[config.mk]
export PLATFORM = ihp-sg13g2
export DESIGN_NAME = sipo_frame_ctrl
export DESIGN_NICKNAME = d
export VERILOG_FILES = /design/src/rtl/sipo_frame_ctrl.sv
export SDC_FILE = /design/constraint.sdc
export NUM_CORES = 1
export LEC_CHECK = 0
export CELL_PAD_IN_SITES_DETAIL_PLACEMENT = 0
export CELL_PAD_IN_SITES_GLOBAL_PLACEMENT = 1
export CORE_AREA = 30 30 93 96
export DETAILED_ROUTE_END_ITERATION = 12
export DIE_AREA = 0 0 123 126
export DONT_BUFFER_PORTS = 1
export PLACE_DENSITY = 0.46
export SLEW_MARGIN = 20
export SYNTH_ARGS = -nofsm -noshare
export SYNTH_HDL_FRONTEND = slang
export SYNTH_SLANG_ARGS = --single-unit
[constraint.sdc]
create_clock -name clk -period 0.8 [get_ports clk]
set_input_delay 0.08 -clock clk [delete_from_list [all_inputs] [get_ports clk]]
set_output_delay 0.08 -clock clk [all_outputs]
set_load 0.05 [all_outputs]
[src/rtl/sipo_frame_ctrl.sv]
// sipo_frame_ctrl: clear / shift / present sequencer for a SIPO chain.
// Counts N bit periods of DIV cycles, pulses the chain enable at the end
// of each period, then holds the frame under a valid/ready handshake.
// Optional feature macro: SIPO_FRAME_CTRL_PARITY_EN (even-parity bit check).
// Ports:
//   clk, rst (async, active-low)
//   start, abort                 frame request / cancel
//   serial_in                    serial line (also feeds the chain)
//   sr_clr, sr_en                chain clear and shift enable
//   busy, frame_valid            status and frame presentation
//   frame_ready                  consumer acceptance
//   bit_count                    data bits shifted so far
//   parity_err                   parity result (0 without the macro)
module sipo_frame_ctrl #(
    parameter int N   = 8,
    parameter int DIV = 4
) (
    input  logic                     clk,
    input  logic                     rst,
    input  logic                     start,
    input  logic                     abort,
    input  logic                     serial_in,
    output logic                     sr_clr,
    output logic                     sr_en,
    output logic                     busy,
    output logic                     frame_valid,
    input  logic                     frame_ready,
    output logic [$clog2(N+1)-1:0]   bit_count,
    output logic                     parity_err
);

    localparam int CW = $clog2(N + 1);
    localparam int DW = (DIV > 1) ? $clog2(DIV) : 1;

    localparam logic [DW-1:0] DIV_LAST = DW'(DIV - 1);
    localparam logic [CW-1:0] N_LAST   = CW'(N - 1);

`ifdef SIPO_FRAME_CTRL_PARITY_EN
    typedef enum logic [2:0] {
        IDLE, CLEAR, SHIFT, PARITY, DONE
    } state_t;
`else
    typedef enum logic [2:0] {
        IDLE, CLEAR, SHIFT, DONE
    } state_t;
`endif

    state_t        state;
    logic [DW-1:0] div;
    logic          div_wrap;

    assign div_wrap = (div == DIV_LAST);

    // Outputs are pure decodes of registered state and the divider.
    assign sr_clr      = (state == CLEAR);
    assign sr_en       = (state == SHIFT) && div_wrap;
    assign frame_valid = (state == DONE);

`ifdef SIPO_FRAME_CTRL_PARITY_EN
    assign busy = (state == CLEAR) || (state == SHIFT) ||
                  (state == PARITY);
`else
    assign busy = (state == CLEAR) || (state == SHIFT);
`endif

`ifdef SIPO_FRAME_CTRL_PARITY_EN
    logic par;

    always_ff @(posedge clk or negedge rst) begin
        if (!rst) begin
            state      <= IDLE;
            div        <= '0;
            bit_count  <= '0;
            par        <= 1'b0;
            parity_err <= 1'b0;
        end else if (abort && (state != IDLE)) begin
            state      <= IDLE;
            parity_err <= 1'b0;
        end else begin
            unique case (state)
                IDLE: begin
                    if (start) state <= CLEAR;
                end
                CLEAR: begin
                    bit_count  <= '0;
                    div        <= '0;
                    par        <= 1'b0;
                    parity_err <= 1'b0;
                    state      <= SHIFT;
                end
                SHIFT: begin
                    div <= div_wrap ? '0 : div + 1'b1;
                    if (div_wrap) begin
                        bit_count <= bit_count + 1'b1;
                        par       <= par ^ serial_in;
                        if (bit_count == N_LAST) state <= PARITY;
                    end
                end
                PARITY: begin
                    // One more bit period; the chain is not shifted.
                    div <= div_wrap ? '0 : div + 1'b1;
                    if (div_wrap) begin
                        parity_err <= par ^ serial_in;
                        state      <= DONE;
                    end
                end
                DONE: begin
                    if (frame_ready) state <= IDLE;
                end
                default: state <= IDLE;
            endcase
        end
    end
`else
    // Serial data only reaches the chain; nothing here consumes it.
    logic unused_serial;
    assign unused_serial = serial_in;
    assign parity_err    = 1'b0;

    always_ff @(posedge clk or negedge rst) begin
        if (!rst) begin
            state     <= IDLE;
            div       <= '0;
            bit_count <= '0;
        end else if (abort && (state != IDLE)) begin
            state <= IDLE;
        end else begin
            unique case (state)
                IDLE: begin
                    if (start) state <= CLEAR;
                end
                CLEAR: begin
                    bit_count <= '0;
                    div       <= '0;
                    state     <= SHIFT;
                end
                SHIFT: begin
                    div <= div_wrap ? '0 : div + 1'b1;
                    if (div_wrap) begin
                        bit_count <= bit_count + 1'b1;
                        if (bit_count == N_LAST) state <= DONE;
                    end
                end
                DONE: begin
                    if (frame_ready) state <= IDLE;
                end
                default: state <= IDLE;
            endcase
        end
    end
`endif

endmodule

### After elaboration in Yosys (flattened, before gate mapping)

Cells that the tools add are included.

| storage, ports and cells | value |
|---|---|
| word-level logic and storage cells | 35 |
| flip-flop bits (word level) | 9 |
| output and inout bits | 9 |
| input bits | 6 |

| operators by class | value |
|---|---|
| bitwise gates (word level) | 1 |
| reduce and logical (&&, ||, !) cells | 9 |
| multiplexer cells | 10 |
| $add $sub $neg | 2 |
| equal/unequal tests | 10 |

Operators by type and width:

| cell | number |
|---|---|
| 3-bit 2-to-1 mux | 5 |
| 3-bit case mux with 4 select lines | 1 |
| 4-bit case mux with 2 select lines | 1 |
| 3-bit by 2-bit == test with 1-bit output, second input constant | 2 |
| 3-bit by 1-bit != test with 1-bit output, second input constant | 2 |
| 4-bit by 1-bit adder with 4-bit output, second input constant | 1 |
| 4-bit by 3-bit == test with 1-bit output, second input constant | 1 |
| 4-bit 2-to-1 mux | 1 |
| 2-bit case mux with 2 select lines | 1 |
| 4-bit AND reduction | 1 |
| 3-bit by 1-bit == test with 1-bit output, second input constant | 1 |
| 3-bit zero test | 1 |
| 3-bit by 2-bit != test with 1-bit output, second input constant | 1 |
| 3-bit != test, second input constant | 1 |
| 3-bit AND reduction | 1 |
| 3-bit nonzero test | 1 |
| 2-bit by 1-bit adder with 2-bit output, second input constant | 1 |
| 2-bit == test, second input constant | 1 |
| 1-bit logical AND | 2 |
| 2-bit 2-to-1 mux | 1 |
| 2-bit != test, second input constant | 1 |
| 2-bit AND reduction | 1 |
| 2-bit nonzero test | 1 |
| 1-bit logical OR | 1 |
| 1-bit NOT | 1 |

### Logic depth before layout (Yosys ltp)

| depth | value |
|---|---|
| word-level depth | 5 |
| depth in mapped cells | 5 |
| depth with buffers taken out | 4 |

### Least setup slack after synthesis

Ideal clock, no wire load.

| timing path | value |
|---|---|
| path type | reg2out |
| start | register state[1] |
| end | output port sr_en |
| data required time | 720 ps |
| path buffers | 1 |
| arrival time | 825 ps |
| path slack | -105 ps |
| stages on the path, launching flop included | 4 |
| cell sequence | dfrbpq_1 -> buf_8 -> inv_2 -> nor3_1 |

| on the way | value |
|---|---|
| longest elaborated chain between the ends | 2 |

Ends and longest elaborated chain:

| element | RTL line | text |
|---|---|---|
| start, declared | 48 | `state_t state;` |
| start signal, assigned | 122 | `state <= IDLE;` |
| start signal, assigned | 126 | `state <= IDLE;` |
| start signal, assigned | 130 | `if (start) state <= CLEAR;` |
| 3-bit by 2-bit == test with 1-bit output | 56 | `assign sr_en = (state == SHIFT) && div_wrap;` |
| 1-bit logical AND | 56 |  |
| end, declared | 24 | `output logic sr_en,` |

No other way between the ends.

### Final worst setup path

| timing path | value |
|---|---|
| start | register state[0] |
| end | output port sr_en |

The elaborated chain is that of the path after synthesis.

==> flow_metrics.tcl <==
set metrics [dict create \
    drive_above_1_share_pct 28.09 \
    cellLeakagePower_nw 177.5 \
    place_ws_ps 1.466 \
    tap_cells 0 \
    swShare_pct 39.02 \
    gp_congestion 0.5049 \
    status "finished with violations" \
    drtPass1Iterations 4 \
    finalNetCount 96 \
    worst-setup-path-type "flip-flop to output pin" \
    multiInputGateArea_um2 479.0 \
    grt_pass1_wl_um 3369 \
    clockBufferDepth 2 \
    io_buffer_count 0 \
    avgSynthCellArea_um2 14.99 \
    final.setup.worst_slack_ps -45.20 \
    violations "negative setup slack" \
    antenna_found_initial 0 \
    drc_errors 0 \
    dieArea_um2 15500 \
    rsz0062_at_grt "true" \
    h-tree-depth 1 \
    seqPwrFrac_pct 42.1 \
    drv_fanout 0 \
    use_metal2_pct 4.123 \
    boundaryPins 15 \
    netlist_area_um2 914.5 \
    area_growth_pct 33.93 \
    max_freq_mhz 1183 \
    wl_metal2_um 1036 \
    grt_overflow 0 \
    hold_violations 0 \
    max_cap_violations 0 \
    ir_drop_uv 11890 \
    busiest_layer "Metal2" \
    vias 510 \
    clkPwrFrac_pct 9.2 \
    startpoint_type "flip-flop" \
    cp.arrival_ps 770 \
    coreArea_um2 4010 \
    start_util_pct 22.81 \
    syn_inst 61 \
    comb_power_share_pct 48.7 \
    root_buffer "buf_2" \
    fp-row-count 17 \
    relSlewSlack_pct 90.99 \
    synth_nets 67 \
    numCtsBuffers 3 \
    die_h_um 126 \
    worst_pin_slew_ps 226.0 \
    required_ps 720 \
    insertion_delay_ps 160 \
    critical_path.max_fanout 4 \
    cts_sinks 8 \
    fp.dieW_um 123 \
    synth_area_leader_cell "dfrbpq_1" \
    post_drt_wl_per_cell_um 24.88 \
    internal-power_w 0.001262 \
    drt-initial-drc-count 10 \
    grtUsagemetal4_pct 0 \
    route.metal3.wl_um 1177 \
    hpwl_um 1682 \
    skew_ps 6.962 \
    yosys-top-cells-area "dfrbpq_1 (43%), o21ai_1 (7.9%), a21oi_1 (6.0%), nand2_1 (4.0%), nor3_1 (4.0%)" \
    slew_violations 0 \
    dr_wl_metal4_um 0 \
    fin_crit_sh_pct 105.6 \
    cts_tree "done" \
    seq_area_frac_synth_pct 42.86 \
    use_metal3_pct 3.917 \
    ant_nets 0 \
    p_sw_w 0.0008077 \
    synth.distinct_cells 25 \
    hold_ws_ps 11.19 \
    diodes 0 \
    synth_commonest_cells "dfrbpq_1 (8), o21ai_1 (8), a21oi_1 (6), nand2_1 (5), nor3_1 (4)" \
    clk_pin_slew_ps 60 \
    yosysWarnings 1 \
    ys.flop_type "dfrbpq_1" \
    grt_pass1_vias 512 \
    wirelength_um 2214 \
    ys_seq_elements 8 \
    grt_start_max_net_pins 9 \
    setup-violations-final 7 \
    powerDensity_nw_per_um2 1690 \
    regArea_um2 402.8 \
    hold_class "primary input to asynchronous set/reset pin" \
    synth_top_area_share_pct 42.86 \
    endpoint_kind "output pin" \
    fill_cells 286 \
    fin_util_pct 30.54 \
    viasPerCell 5.730 \
    fin_crit_ps 845.2 \
    track_usage_pct 2.010 \
]
cell families (layout without fill, tap and decap cells):
| group | Yosys count | count (layout) | synth area share (%) |
|---|---|---|---|
| AOI/OAI and AO/OA | 20 | 20 | 22.22 |
| xor gates and xnor gates | 1 | 1 | 1.587 |
| buffers and inverters | 7 | 35 | 7.540 |
| DFF | 8 | 8 | 42.86 |
| other | 1 | 1 | 0.7937 |
| and+or+nand+nor | 24 | 24 | 25.00 |
cell usage in the layout (no fill, tap or decap), types with 2 or more instances in the layout:
master,synthesis,routed
a21o_1,2,2
a21oi_1,6,6
a221oi_1,2,2
a22oi_1,2,2
and2_1,2,2
buf_1,1,17
buf_2,0,7
buf_4,1,2
buf_8,1,2
dfrbpq_1,8,2
dfrbpq_2,0,6
dlygate4sd3_1,0,3
inv_1,3,3
nand2_1,5,5
nand2b_1,2,2
nor2b_2,0,2
nor3_1,4,2
nor3_2,0,2
o21ai_1,8,8
registers in the layout, summed over array words and instances, names as in the netlist:
register,count
bit_count,4
state,2
div,2
power by group through the flow:
| stage | Clock, W | Sequential (W) | Combinational (W) |
|---|---|---|---|
| 3_5_place_dp | 0 | 0.000874 | 0.000926 |
| 4_1_cts | 0.000193 | 0.000874 | 0.000961 |
| 3_3_place_gp | 0 | 0.000876 | 0.000923 |
| 6_report | 0.000190 | 0.000871 | 0.00101 |
| 2_1_floorplan | 0 | 0.000969 | 0.000509 |
| 5_1_grt | 0.000212 | 0.000891 | 0.00107 |
per-stage QoR:
stage	TNS, ps	instances	area [µm²]	total power (W)
6_report	-180.2	89	1225	0.002070
5_1_grt	-519.5	89	1225	0.002176
4_1_cts	-222.0	86	1176	0.002028
3_5_place_dp	0	78	1072	0.001800
3_3_place_gp	0	78	1072	0.001800
2_1_floorplan	0	61	927.2	0.001478
worst max-delay path: stages, from the launching register on:
cell,delay [ps]
dfrbpq_2,200
nand2b_2,120
buf_1,80
nor3_2,90
buf_8,110
layer usage:
metal	vias up	share of wire (%)
Metal5	-	0
Metal4	0	0
Metal2	232	47
Metal1	278	-
Metal3	0	53
path summary, 6_finish.rpt:
path | from | end | slack [ps] | depth (start not counted)
setup reg to reg | state[0] | bit_count[3] | -40 | 5
hold / removal | rst | div[0] | 10 | 0
min in group clk | frame_ready | state[0] | 70 | 2
hold reg to reg | bit_count[3] | bit_count[3] | 320 | 2
max in group asynchronous | rst | state[0] | 400 | 1
setup / recovery | state[0] | sr_en | -50 | 4
cell type report:
type | instances | area share, %
Clock buffer | 4 | 2.815
Inverter | 4 | 1.926
Multi-Input combinational cell | 45 | 39.11
Sequential cell | 8 | 32.89
Tie cell | 1 | 0.5926
Timing Repair Buffer | 27 | 22.67
timing repair:
item | in CTS | in global routing
hold buffers | 2 | 1
gates resized for setup | 5 | 5
pin swaps | 3 | 0
hold endpoints to repair | 2 | 1
setup endpoints to repair | 6 | 8
setup buffers | 2 | 2
(Power assumes the default switching activity.)
